$ cat src/rtl/alu_issue.sv
// rtl/alu_issue.sv - issue and flag-holding stage in front of the 32-bit ALU
// Define ALU_ISSUE_COND_EN to evaluate ARM condition codes; otherwise every op is treated as AL.
module alu_issue #(
   parameter int SETTLE_CYCLES = 2
) (
   input  logic        clk,
   input  logic        rst,
   input  logic        in_valid,
   output logic        in_ready,
   input  logic [3:0]  in_opcode,
   input  logic [3:0]  in_cond,
   input  logic        in_s,
   input  logic [31:0] in_rn,
   input  logic [31:0] in_op2,
   input  logic [3:0]  in_rd,
   output logic [31:0] alu_a,
   output logic [31:0] alu_b,
   output logic        alu_invert_a,
   output logic        alu_invert_b,
   output logic        alu_is_logic,
   output logic        alu_logic_func_idx,
   output logic        alu_cin,
   input  logic [31:0] alu_result,
   input  logic        alu_n,
   input  logic        alu_z,
   input  logic        alu_c,
   input  logic        alu_v,
   output logic        out_valid,
   input  logic        out_ready,
   output logic [31:0] out_result,
   output logic [3:0]  out_rd,
   output logic        out_we,
   output logic        out_illegal,
   output logic [3:0]  flags_nzcv
);
   typedef enum logic [1:0] {IDLE, EXEC, DONE} state_t;

   localparam logic [3:0] OP_AND = 4'd0,  OP_EOR = 4'd1,  OP_SUB = 4'd2,  OP_RSB = 4'd3;
   localparam logic [3:0] OP_ADD = 4'd4,  OP_ADC = 4'd5,  OP_SBC = 4'd6,  OP_RSC = 4'd7;
   localparam logic [3:0] OP_TST = 4'd8,  OP_TEQ = 4'd9,  OP_CMP = 4'd10, OP_CMN = 4'd11;
   localparam logic [3:0] OP_ORR = 4'd12, OP_MOV = 4'd13, OP_BIC = 4'd14, OP_MVN = 4'd15;
   localparam logic [3:0] CNT_INIT = 4'(SETTLE_CYCLES - 1);

   state_t      state, state_nxt;
   logic [3:0]  op_q, rd_q, cnt;
   logic [31:0] rn_q, op2_q;
   logic        s_q, skip_q, illegal_q, pend;
   logic        in_illegal, cond_pass;
   logic        d_is_logic, d_idx, d_inv_a, d_inv_b, d_zero_a, d_cin, d_we, d_flag_upd;

`ifdef ALU_ISSUE_COND_EN
   function automatic logic cond_check(input logic [3:0] cond, input logic [3:0] f);
      logic n, z, c, v;
      {n, z, c, v} = f;
      case (cond)
         4'd0:    cond_check = z;
         4'd1:    cond_check = !z;
         4'd2:    cond_check = c;
         4'd3:    cond_check = !c;
         4'd4:    cond_check = n;
         4'd5:    cond_check = !n;
         4'd6:    cond_check = v;
         4'd7:    cond_check = !v;
         4'd8:    cond_check = c && !z;
         4'd9:    cond_check = !c || z;
         4'd10:   cond_check = (n == v);
         4'd11:   cond_check = (n != v);
         4'd12:   cond_check = !z && (n == v);
         4'd13:   cond_check = z || (n != v);
         4'd14:   cond_check = 1'b1;
         default: cond_check = 1'b0;
      endcase
   endfunction
   assign cond_pass = cond_check(in_cond, flags_nzcv);
`else
   logic cond_unused;
   assign cond_unused = ^in_cond;
   assign cond_pass   = 1'b1;
`endif

   assign in_illegal = (in_opcode == OP_EOR) || (in_opcode == OP_TEQ);
   assign d_we       = !((op_q == OP_TST) || (op_q == OP_CMP) || (op_q == OP_CMN));
   assign d_flag_upd = s_q || !d_we;

   // ALU control decode of the held opcode; carry-in ops use the flags held at accept
   always_comb begin
      d_is_logic = 1'b0;
      d_idx      = 1'b0;
      d_inv_a    = 1'b0;
      d_inv_b    = 1'b0;
      d_zero_a   = 1'b0;
      d_cin      = 1'b0;
      case (op_q)
         OP_SUB, OP_CMP: begin d_inv_b = 1'b1; d_cin = 1'b1; end
         OP_RSB:         begin d_inv_a = 1'b1; d_cin = 1'b1; end
         OP_ADC:         d_cin = flags_nzcv[1];
         OP_SBC:         begin d_inv_b = 1'b1; d_cin = flags_nzcv[1]; end
         OP_RSC:         begin d_inv_a = 1'b1; d_cin = flags_nzcv[1]; end
         OP_AND, OP_TST: d_is_logic = 1'b1;
         OP_BIC:         begin d_is_logic = 1'b1; d_inv_b = 1'b1; end
         OP_ORR:         begin d_is_logic = 1'b1; d_idx = 1'b1; end
         OP_MOV:         begin d_is_logic = 1'b1; d_idx = 1'b1; d_zero_a = 1'b1; end
         OP_MVN:         begin d_is_logic = 1'b1; d_idx = 1'b1; d_zero_a = 1'b1; d_inv_b = 1'b1; end
         default:        ;
      endcase
   end

   always_ff @(posedge clk or posedge rst) begin
      if (rst) state <= IDLE;
      else     state <= state_nxt;
   end

   always_comb begin
      state_nxt = state;
      case (state)
         IDLE:    if (in_valid) state_nxt = EXEC;
         EXEC:    if (pend ? skip_q : (cnt == 4'd0)) state_nxt = DONE;
         DONE:    if (out_ready) state_nxt = IDLE;
         default: state_nxt = IDLE;
      endcase
   end

   always_comb begin
      in_ready  = (state == IDLE);
      out_valid = (state == DONE);
   end

   // First EXEC cycle loads the ALU drive (or resolves a skip); the settle count starts after it
   always_ff @(posedge clk or posedge rst) begin
      if (rst) begin
         op_q <= '0; rd_q <= '0; rn_q <= '0; op2_q <= '0; s_q <= 1'b0;
         skip_q <= 1'b0; illegal_q <= 1'b0; pend <= 1'b0; cnt <= '0;
         alu_a <= '0; alu_b <= '0; alu_invert_a <= 1'b0; alu_invert_b <= 1'b0;
         alu_is_logic <= 1'b0; alu_logic_func_idx <= 1'b0; alu_cin <= 1'b0;
         out_result <= '0; out_rd <= '0; out_we <= 1'b0; out_illegal <= 1'b0;
         flags_nzcv <= '0;
      end else begin
         case (state)
            IDLE: if (in_valid) begin
               op_q      <= in_opcode;
               s_q       <= in_s;
               rn_q      <= in_rn;
               op2_q     <= in_op2;
               rd_q      <= in_rd;
               illegal_q <= in_illegal;
               skip_q    <= in_illegal || !cond_pass;
               cnt       <= CNT_INIT;
               pend      <= 1'b1;
            end
            EXEC: if (pend) begin
               pend <= 1'b0;
               if (skip_q) begin
                  out_result  <= '0;
                  out_we      <= 1'b0;
                  out_illegal <= illegal_q;
                  out_rd      <= rd_q;
               end else begin
                  alu_a              <= d_zero_a ? 32'd0 : rn_q;
                  alu_b              <= op2_q;
                  alu_invert_a       <= d_inv_a;
                  alu_invert_b       <= d_inv_b;
                  alu_is_logic       <= d_is_logic;
                  alu_logic_func_idx <= d_idx;
                  alu_cin            <= d_cin;
               end
            end else if (cnt == 4'd0) begin
               out_result  <= alu_result;
               out_we      <= d_we;
               out_illegal <= 1'b0;
               out_rd      <= rd_q;
               if (d_flag_upd) begin
                  flags_nzcv[3:2] <= {alu_n, alu_z};
                  if (!d_is_logic) flags_nzcv[1:0] <= {alu_c, alu_v};
               end
            end else begin
               cnt <= cnt - 4'd1;
            end
            default: ;
         endcase
      end
   end
endmodule

$ cat config.mk
export PLATFORM = ihp-sg13g2
export DESIGN_NAME = alu_issue
export DESIGN_NICKNAME = d
export VERILOG_FILES = /design/src/rtl/alu_issue.sv
export SDC_FILE = /design/constraint.sdc
export NUM_CORES = 1
export LEC_CHECK = 0
export ABC_AREA = 1
export BUFFER_PORTS_ARGS = -buffer_cell sg13g2_buf_2
export CAP_MARGIN = 20
export CORE_AREA = 18 18 193 196
export CTS_CLUSTER_SIZE = 4
export DETAILED_ROUTE_END_ITERATION = 10
export DIE_AREA = 0 0 211 214
export GPL_ROUTABILITY_DRIVEN = 1
export PLACE_DENSITY_LB_ADDON = 0.25
export RECOVER_POWER = 100
export REMOVE_ABC_BUFFERS = 1
export SLEW_MARGIN = 20
export SYNTH_ARGS = -nofsm -noshare
export SYNTH_HDL_FRONTEND = slang
export SYNTH_SLANG_ARGS = --single-unit
$ cat constraint.sdc
create_clock -name clk -period 3.6 [get_ports clk]
set_input_delay 0.36 -clock clk [delete_from_list [all_inputs] [get_ports clk]]
set_output_delay 0.36 -clock clk [all_outputs]
set_load 0.02 [all_outputs]
$ cat ihp-sg13g2_excerpts/config.mk
# Some lines of ihp-sg13g2/config.mk
# A value set with ?= is a default, which the design's own settings replace.
export DONT_USE_CELLS += \
sg13g2_lgcp_1 \
sg13g2_sighold \
sg13g2_slgcp_1 \
sg13g2_dfrbp_2
export IO_PLACER_V ?= Metal2
export IO_PLACER_H ?= Metal3
export CORE_MARGIN ?= 17.5
export PLACE_DENSITY ?= 0.65
export MIN_ROUTING_LAYER    ?= Metal2
export MAX_ROUTING_LAYER    ?= Metal5
$ cat ihp-sg13g2_excerpts/tech.lef
# Some lines of ihp-sg13g2/lef/sg13g2_tech.lef
LAYER Metal2
  TYPE ROUTING ;
  DIRECTION VERTICAL ;
  PITCH 0.48 ;
  WIDTH 0.20 ;
END Metal2
LAYER Metal3
  TYPE ROUTING ;
  DIRECTION HORIZONTAL ;
  PITCH 0.42 ;
  WIDTH 0.20 ;
END Metal3
LAYER Metal4
  TYPE ROUTING ;
  DIRECTION VERTICAL ;
  PITCH 0.48 ;
  WIDTH 0.20 ;
END Metal4
LAYER Metal5
  TYPE ROUTING ;
  DIRECTION HORIZONTAL ;
  PITCH 0.42 ;
  WIDTH 0.20 ;
END Metal5
# Some lines of ihp-sg13g2/lef/sg13g2_stdcell.lef
SITE CoreSite
  CLASS CORE ;
  SIZE 0.48 BY 3.78 ;
END CoreSite
$ cat ihp-sg13g2_excerpts/setRC.tcl
# Some lines of ihp-sg13g2/setRC.tcl
# kohm/um and pF/um, for estimates until the routed wires are extracted.
set_layer_rc -layer Metal2 -resistance 2.53519E-03 -capacitance 1.69121E-04
set_layer_rc -layer Metal3 -resistance 1.54329E-03 -capacitance 1.82832E-04
set_layer_rc -layer Metal4 -resistance 6.31424E-04 -capacitance 1.66454E-04
set_layer_rc -layer Metal5 -resistance 6.84051E-04 -capacitance 8.57431E-05
set_wire_rc -signal -resistance 2.07259E-03 -capacitance 1.73072E-04
set_wire_rc -clock -resistance 2.48603E-03 -capacitance 1.44812E-04
$ cat ihp-sg13g2_excerpts/cells.lib
/* An excerpt, not the whole library; the values are those that the flow read. It holds, for a
   selection of cell families, the type with the most instances after synthesis. It also covers part
   of the worst setup path after layout. Some of that path's arcs have their delay table, with only
   the index points near the path's slews and loads. Other cells, attributes and tables are omitted.
   */
/* ihp-sg13g2/lib/sg13g2_stdcell_typ_1p20V_25C.lib */
library (sg13g2_stdcell_typ_1p20V_25C) {
  delay_model : table_lookup;
  capacitive_load_unit (1,pf);
  leakage_power_unit : "1pW";
  time_unit : "1ns";
  voltage_unit : "1V";
  input_threshold_pct_fall : 50;
  input_threshold_pct_rise : 50;
  nom_temperature : 25;
  nom_voltage : 1.2;
  output_threshold_pct_fall : 50;
  output_threshold_pct_rise : 50;
  slew_lower_threshold_pct_fall : 20;
  slew_lower_threshold_pct_rise : 20;
  slew_upper_threshold_pct_fall : 80;
  slew_upper_threshold_pct_rise : 80;
  operating_conditions (sg13g2_stdcell_typ_1p20V_25C) {
    process : 1;
    temperature : 25;
    voltage : 1.2;
  }
  lu_table_template (TIMING_DELAY_7x7ds1) {
    variable_1 : input_net_transition;
    variable_2 : total_output_net_capacitance;
  }
  cell (sg13g2_buf_1) {
    area : 7.2576;
    pin (X) {
      direction : "output";
      function : "A";
      timing () {
        related_pin : "A";
        timing_sense : positive_unate;
        timing_type : combinational;
        cell_rise (TIMING_DELAY_7x7ds1) {
          index_1 ("0.0966, 0.174, 0.3294");
          index_2 ("0.001, 0.0234, 0.039");
          values ( \
            "0.0829743, 0.149228, 0.192875", \
            "0.103788, 0.170779, 0.214343", \
            "0.132908, 0.202704, 0.246186" \
          );
        }
      }
    }
    pin (A) {
      direction : "input";
      capacitance : 0.00226339;
      rise_capacitance : 0.00229273;
      fall_capacitance : 0.00223405;
    }
  }
  cell (sg13g2_dfrbpq_1) {
    area : 48.9888;
    cell_leakage_power : 510.516;
    pin (Q) {
      direction : "output";
      function : "IQ";
      timing () {
        related_pin : "CLK";
        timing_sense : non_unate;
        timing_type : rising_edge;
        cell_fall (TIMING_DELAY_7x7ds1) {
          index_1 ("0.0186, 0.0966, 0.174");
          index_2 ("0.001, 0.0234, 0.039");
          values ( \
            "0.154285, 0.209118, 0.243731", \
            "0.191894, 0.246853, 0.281603", \
            "0.217177, 0.272107, 0.306819" \
          );
        }
      }
    }
    pin (CLK) {
      direction : "input";
      capacitance : 0.00276968;
      rise_capacitance : 0.00296935;
      fall_capacitance : 0.00253673;
    }
    pin (D) {
      direction : "input";
      capacitance : 0.00141962;
      rise_capacitance : 0.00140953;
      fall_capacitance : 0.00142972;
    }
    pin (RESET_B) {
      direction : "input";
      capacitance : 0.00508666;
      rise_capacitance : 0.00509659;
      fall_capacitance : 0.00507838;
    }
    ff (IQ,IQN) {
      clear : "RESET_B'";
      clocked_on : "CLK";
      next_state : "D";
    }
  }
  cell (sg13g2_inv_1) {
    area : 5.4432;
    cell_leakage_power : 63.0032;
    pin (Y) {
      direction : "output";
      function : "!(A)";
    }
    pin (A) {
      direction : "input";
      capacitance : 0.00286745;
      rise_capacitance : 0.0029192;
      fall_capacitance : 0.00281571;
    }
  }
  cell (sg13g2_mux2_1) {
    area : 18.144;
    cell_leakage_power : 246.339;
    pin (X) {
      direction : "output";
      function : "(!S*A0)+(S*A1)";
    }
    pin (A0) {
      direction : "input";
      capacitance : 0.00278055;
      rise_capacitance : 0.00282301;
      fall_capacitance : 0.00273808;
    }
    pin (A1) {
      direction : "input";
      capacitance : 0.00288461;
      rise_capacitance : 0.0029269;
      fall_capacitance : 0.00284232;
    }
    pin (S) {
      direction : "input";
      capacitance : 0.00505031;
      rise_capacitance : 0.00509659;
      fall_capacitance : 0.00500403;
    }
  }
  cell (sg13g2_nand2_1) {
    area : 7.2576;
    cell_leakage_power : 81.2456;
    pin (Y) {
      direction : "output";
      function : "!(A*B)";
      timing () {
        related_pin : "A";
        timing_sense : negative_unate;
        timing_type : combinational;
        cell_fall (TIMING_DELAY_7x7ds1) {
          index_1 ("0.0966, 0.174");
          index_2 ("0.001, 0.0234");
          values ( \
            "0.0529312, 0.165599", \
            "0.0657727, 0.201198" \
          );
        }
      }
    }
    pin (A) {
      direction : "input";
      capacitance : 0.00288593;
      rise_capacitance : 0.00292764;
      fall_capacitance : 0.00284422;
    }
    pin (B) {
      direction : "input";
      capacitance : 0.00297812;
      rise_capacitance : 0.00309603;
      fall_capacitance : 0.0028602;
    }
  }
  cell (sg13g2_nand2_2) {
    area : 10.8864;
    pin (Y) {
      direction : "output";
      function : "!(A*B)";
      timing () {
        related_pin : "B";
        timing_sense : negative_unate;
        timing_type : combinational;
        cell_rise (TIMING_DELAY_7x7ds1) {
          index_1 ("0.0186, 0.0966");
          index_2 ("0.001, 0.0468");
          values ( \
            "0.0246127, 0.0903247", \
            "0.0487727, 0.133504" \
          );
        }
      }
    }
    pin (A) {
      direction : "input";
      capacitance : 0.00559162;
      rise_capacitance : 0.00568422;
      fall_capacitance : 0.00549903;
    }
    pin (B) {
      direction : "input";
      capacitance : 0.00571313;
      rise_capacitance : 0.00595231;
      fall_capacitance : 0.00547395;
    }
  }
  cell (sg13g2_nand3_1) {
    area : 9.072;
    pin (Y) {
      direction : "output";
      function : "!(A*B*C)";
      timing () {
        related_pin : "A";
        timing_sense : negative_unate;
        timing_type : combinational;
        cell_fall (TIMING_DELAY_7x7ds1) {
          index_1 ("0.0186, 0.0966, 0.174");
          index_2 ("0.001, 0.0234, 0.039");
          values ( \
            "0.0439296, 0.180243, 0.273306", \
            "0.0694206, 0.217081, 0.310674", \
            "0.0856332, 0.252329, 0.347774" \
          );
        }
      }
    }
    pin (A) {
      direction : "input";
      capacitance : 0.00287977;
      rise_capacitance : 0.00291574;
      fall_capacitance : 0.0028438;
    }
    pin (B) {
      direction : "input";
      capacitance : 0.00300949;
      rise_capacitance : 0.00311491;
      fall_capacitance : 0.00290407;
    }
    pin (C) {
      direction : "input";
      capacitance : 0.00297917;
      rise_capacitance : 0.00310025;
      fall_capacitance : 0.00285809;
    }
  }
  cell (sg13g2_nor2_1) {
    area : 7.2576;
    pin (Y) {
      direction : "output";
      function : "!(A+B)";
      timing () {
        related_pin : "A";
        timing_sense : negative_unate;
        timing_type : combinational;
        cell_rise (TIMING_DELAY_7x7ds1) {
          index_1 ("0.0186, 0.0966, 0.174");
          index_2 ("0.001, 0.0234");
          values ( \
            "0.0419479, 0.172917", \
            "0.0656106, 0.20404", \
            "0.078468, 0.231196" \
          );
        }
      }
    }
    pin (A) {
      direction : "input";
      capacitance : 0.00304068;
      rise_capacitance : 0.00301218;
      fall_capacitance : 0.00306918;
    }
    pin (B) {
      direction : "input";
      capacitance : 0.00291906;
      rise_capacitance : 0.00299277;
      fall_capacitance : 0.00284534;
    }
  }
  cell (sg13g2_nor2b_1) {
    area : 9.072;
    pin (Y) {
      direction : "output";
      function : "!(A+!B_N)";
      timing () {
        related_pin : "A";
        timing_sense : negative_unate;
        timing_type : combinational;
        cell_rise (TIMING_DELAY_7x7ds1) {
          index_1 ("0.174, 0.3294, 0.6408");
          index_2 ("0.0234, 0.039");
          values ( \
            "0.236802, 0.328509", \
            "0.29499, 0.396034", \
            "0.382883, 0.507566" \
          );
        }
      }
    }
    pin (A) {
      direction : "input";
      capacitance : 0.00292348;
      rise_capacitance : 0.00299738;
      fall_capacitance : 0.00284958;
    }
    pin (B_N) {
      direction : "input";
      capacitance : 0.00226593;
      rise_capacitance : 0.00229613;
      fall_capacitance : 0.00223574;
    }
  }
  cell (sg13g2_o21ai_1) {
    area : 9.072;
    cell_leakage_power : 126.64;
    pin (Y) {
      direction : "output";
      function : "!((A1+A2)*B1)";
    }
    pin (A1) {
      direction : "input";
      capacitance : 0.00337155;
      rise_capacitance : 0.00346418;
      fall_capacitance : 0.00327892;
    }
    pin (A2) {
      direction : "input";
      capacitance : 0.0033406;
      rise_capacitance : 0.00352754;
      fall_capacitance : 0.00315366;
    }
    pin (B1) {
      direction : "input";
      capacitance : 0.00320963;
      rise_capacitance : 0.00329962;
      fall_capacitance : 0.00311964;
    }
  }
}
Cells and area after synthesis, for the excerpt's cell types
{"cell": "dfrbpq_1", "count": 192, "area_um2": 9405.8}
{"cell": "nand2_1", "count": 152, "area_um2": 1103.2}
{"cell": "inv_1", "count": 72, "area_um2": 391.9}
{"cell": "o21ai_1", "count": 68, "area_um2": 616.9}
{"cell": "mux2_1", "count": 56, "area_um2": 1016.1}
{"cell": "nand3_1", "count": 46, "area_um2": 417.3}
{"cell": "nor2_1", "count": 33, "area_um2": 239.5}
{"cell": "nand2_2", "count": 22, "area_um2": 239.5}
{"cell": "buf_1", "count": 12, "area_um2": 87.1}
{"cell": "nor2b_1", "count": 2, "area_um2": 18.1}
{"cell": "other types (12)", "count": 67, "area_um2": 687.7}
{"cell": "total", "count": 722, "area_um2": 14223.1}

Cell delays on the worst setup path of the routed design
With extracted wires. A load is pins plus wire; the timer also models wire resistance, so a delay can differ from the table's value at that load.
{"block": "layout_path_start", "kind": "reg-to-reg", "launch_clk_at_ns": 0.3634}
{"cell": "dfrbpq_1", "pins": "CLK->Q", "edges": "rise->fall", "input_wire_delay_ns": 0.0000, "input_slew_ns": 0.0264, "fanout": 5, "load_cap_pF": 0.0233, "arc_delay_ns": 0.2124}
{"cell": "nor2_1", "pins": "A->Y", "edges": "fall->rise", "input_wire_delay_ns": 0.0002, "input_slew_ns": 0.0774, "fanout": 2, "load_cap_pF": 0.0070, "arc_delay_ns": 0.0964}
{"cell": "nand3_1", "pins": "A->Y", "edges": "rise->fall", "input_wire_delay_ns": 0.0000, "input_slew_ns": 0.0804, "fanout": 5, "load_cap_pF": 0.0216, "arc_delay_ns": 0.1977}
{"cell": "nor2b_1", "pins": "A->Y", "edges": "fall->rise", "input_wire_delay_ns": 0.0002, "input_slew_ns": 0.1992, "fanout": 6, "load_cap_pF": 0.0258, "arc_delay_ns": 0.2602}
{"cell": "buf_1", "pins": "A->X", "edges": "rise->rise", "input_wire_delay_ns": 0.0001, "input_slew_ns": 0.2394, "fanout": 6, "load_cap_pF": 0.0314, "arc_delay_ns": 0.2062}
{"cell": "buf_1", "pins": "A->X", "edges": "rise->rise", "input_wire_delay_ns": 0.0003, "input_slew_ns": 0.1347, "fanout": 8, "load_cap_pF": 0.0345, "arc_delay_ns": 0.1905}
{"cell": "buf_1", "pins": "A->X", "edges": "rise->rise", "input_wire_delay_ns": 0.0003, "input_slew_ns": 0.1464, "fanout": 6, "load_cap_pF": 0.0278, "arc_delay_ns": 0.1753}
{"cell": "buf_1", "pins": "A->X", "edges": "rise->rise", "input_wire_delay_ns": 0.0002, "input_slew_ns": 0.1199, "fanout": 8, "load_cap_pF": 0.0338, "arc_delay_ns": 0.1846}
{"cell": "nand2_1", "pins": "A->Y", "edges": "rise->fall", "input_wire_delay_ns": 0.0003, "input_slew_ns": 0.1434, "fanout": 1, "load_cap_pF": 0.0079, "arc_delay_ns": 0.0997}
{"cell": "nand2_2", "pins": "B->Y", "edges": "fall->rise", "input_wire_delay_ns": 0.0001, "input_slew_ns": 0.0749, "fanout": 1, "load_cap_pF": 0.0039, "arc_delay_ns": 0.0471}
{"block": "layout_capture", "arrival_ns": 2.0352, "required_time_ns": 3.8508, "setup_slack_ns": 1.8156}

==> qor.tcl <==
set qor(outcome) {finished with violations}
set qor(violations_in_the_final_reports) {fanout limit}
set qor(fp.dieArea_sq_um) 45150
set qor(postSynthAreaPerCell_sq_um) 19.70
set qor(yosysWarningCount) 1
set qor(wl_metal3_mm) 13.44
set qor(synth-simple-area-share_pct) 14.73
set qor(cellPowerDensity_nw_per_um2) 477.4
set qor(nWellTaps) 0
set qor(critical_path_required_ps) 3850
set qor(synthesis.instances) 722
set qor(vdd_drop_max_mv) 10.13
set qor(synth_comb_area_leader) {simple AND/OR/NAND/NOR gates}
set qor(largest_driver_fanout_on_the_critical_path) 8
set qor(route.detailed.vias_per_inst) 5.386
set qor(cap_viol_max_count) 0
set qor(clock_path_buffers) 3
set qor(leakage_nw) 908.1
set qor(metal4_wirelength_microns) 271
set qor(finalNetCount) 1161
set qor(post_placement_cell_area_sq_um) 16490
set qor(drt_drc_violations_left) 0
set qor(antenna_left) 0
set qor(arrival_ps) 2040
set qor(initial_core_util_pct) 46.82
set qor(clk-insertion-delay-late_ps) 370
set qor(antenna_found_initial) 0
set qor(setup_skew_after_layout_ps) 6.481
set qor(report.final.hold_viol_count) 0
set qor(cts_num_sinks) 192
set qor(layout.cells.non_filler) 1042
set qor(dr_total_vias) 5612
set qor(critical_path_class) {reg2reg}
set qor(final_util_pct) 58.42
set qor(number_of_distinct_standard_cells_referenced_by_the_synthesized_netlist) 22
set qor(total_length_of_routed_wires_mm) 27.33
set qor(std_cell_rows) 46
set qor(rsz0062_at_grt) {false}
set qor(grt_pass1_vias) 6093
set qor(post_cts_resize_count) 0
set qor(dr.first_iter.drc_count) 175
set qor(grt_max_degree) 17
set qor(half_perimeter_wire_length_after_detailed_placement_mm) 21.63
set qor(place_inst) 993
set qor(critical_path.endpoint_type) {flop}
set qor(synth-seq-area-share_pct) 66.13
set qor(area.growth.synth_to_final_pct) 24.79
set qor(ioPinCount) 230
set qor(postSynthRegisterBits) 192
set qor(timing.critical_path.from_type) {flop}
set qor(period_share_pct) 49.57
set qor(yosys-mux-area-fraction_pct) 7.144
set qor(min_period_ps) 1784
set qor(clock_pin_transition_on_the_worst_setup_and_hold_timing_paths_ps) 30
set qor(core_region_area_sq_um) 30380
set qor(drt-pass1-iter-count) 4
set qor(htreeDepth) 5
set qor(post_synth_xor_area_fraction_pct) 0.1021
set qor(antenna_cells) 0
set qor(cts_hold_repair.buffers) 0
set qor(max-slew-margin-rel_pct) 88.68
set qor(floorplan.die.height_microns) 214
set qor(metal2Wirelength_mm) 13.62
set qor(critical-path-top-cell-by-count) {buf_1}
set qor(gpl.final_weighted_congestion) 0.5641
set qor(hold_path.class) {in2reg}
set qor(synth-compound-area-share_pct) 6.225
set qor(cp_cell_sequence) {nor2_1, nand3_1, nor2b_1, buf_1, buf_1, buf_1, buf_1, nand2_1, nand2_2}
set qor(cts_root_buf) {buf_8}
set qor(globalRouteTotalUtil_pct) 8.132
set qor(port_buffers) 225
set qor(final-setup-viol-count) 0
set qor(tritoncts.num_buffers) 49
set qor(timing_worst_slew_pin_value_ps) 283.8
set qor(global_route.overflow_total) 0
set qor(cts_setup_buffers) 0
set qor(timing.final.max_slew_violations) 0
set qor(wire_length_of_the_first_global_routing_pass_mm) 41.95
set qor(wl_per_instance_microns) 26.23
set qor(slowest_stage) {nor2b_1}
set qor(delay_contributed_by_the_slowest_stage_of_the_critical_path_ps) 260
set qor(syn_area_sq_um) 14220
set qor(dieWidth_microns) 211
set qor(postLayoutCellArea_sq_um) 17750
set qor(drive_above_1_share_pct) 16.99
set qor(drv_fanout) 1
set qor(max_freq_mhz) 560.4
set qor(cts_tree) {built}
-- metrics by stage --
stage	setup slack, ps	total power [mW]	hold slack, ps	TNS (ps)
3_5_place_dp	1816	6.715	279.3	0
6_report	1816	8.473	160.1	0
2_1_floorplan	-224.9	5.949	269.6	-43180
4_1_cts	1800	8.683	135.1	0
5_1_grt	1580	8.882	130.5	0
3_3_place_gp	1845	6.654	274.6	0
-- path summary, 6_finish.rpt --
kind / start / endpoint / slack [ps] / depth (start not counted)
setup / recovery: cnt[0] / out_result[14] / 1820 / 9
hold / removal: alu_result[26] / out_result[26] / 160 / 3
setup reg to reg: cnt[0] / out_result[14] / 1820 / 9
hold reg to reg: out_result[8] / out_result[8] / 280 / 2
max in group asynchronous: rst / out_result[13] / 2350 / 6
min in group asynchronous: rst / rn_q[19] / 450 / 3
-- registers in the layout, indices dropped and copies added (netlist names), 2 cells and up --
| signal | flops |
|---|---|
| alu_a | 32 |
| alu_b | 32 |
| cnt | 4 |
| flags_nzcv | 4 |
| op2_q | 32 |
| op_q | 4 |
| out_rd | 4 |
| out_result | 32 |
| rd_q | 4 |
| rn_q | 32 |
| state | 2 |
-- layer usage --
metal / vias to the layer above / GRT usage [%] / part of all wire (%)
Metal3: 51 / 14.36 / 49
Metal2: 2438 / 18.61 / 50
Metal4: 0 / 0 / 0.99
Metal1: 3123 / - / -
Metal5: - / 0 / 0
-- cell type report --
cell class	count	area, sq um
multi-input cells	417	3981
repair buffers	309	2444
inverters	75	413.7
fillers	1610	12630
flip-flops and latches	192	9406
clock buffers	49	1504
-- cell families after synthesis --
| kind of cell | count (synthesis) |
|---|---|
| and+or+nand+nor | 263 |
| DFF | 192 |
| buffers and inverters | 113 |
| AOI/OAI and AO/OA | 97 |
| muxes | 56 |
| xor gates and xnor gates | 1 |
-- where the power goes --
part           total, mW  switching [mW]  internal, mW
registers           4.59           0.311          4.28
logic               1.93            1.18         0.745
clock network       1.95           0.635          1.32
-- worst max-delay path: cells and delay by family (launching register included) --
| kind | cells | cell delay, ps |
|---|---|---|
| buffers and inverters | 4 | 760 |
| AND/OR/NAND/NOR | 5 | 710 |
| flip-flops | 1 | 210 |
-- synth_stat cells (all sizes together) --
cell    number  share of area, %
nand2      174               9.4
dfrbpq     192                66
buf         38               2.7
nor3         3              0.19
nor2b        2              0.13
xor2         1              0.10
a21oi       29               1.9
nor2        34               1.8
nand3       46               2.9
o21ai       68               4.3
inv         75               3.0
nand2b       2              0.13
nand4        2              0.15
mux2        56               7.1
-- cells in the final DEF (no fill, tap or decap) --
cell type / count
buf_1: 198
dfrbpq_1: 192
nand2_1: 158
buf_2: 111
inv_1: 74
o21ai_1: 68
mux2_1: 56
nand3_1: 46
nor2_1: 34
buf_8: 33
a21oi_1: 29
nand2_2: 16
buf_16: 16
nor3_1: 3
nand2b_1: 2
nor2b_1: 2
nand4_1: 2
inv_4: 1
xor2_1: 1
(Power assumes the default switching activity.)
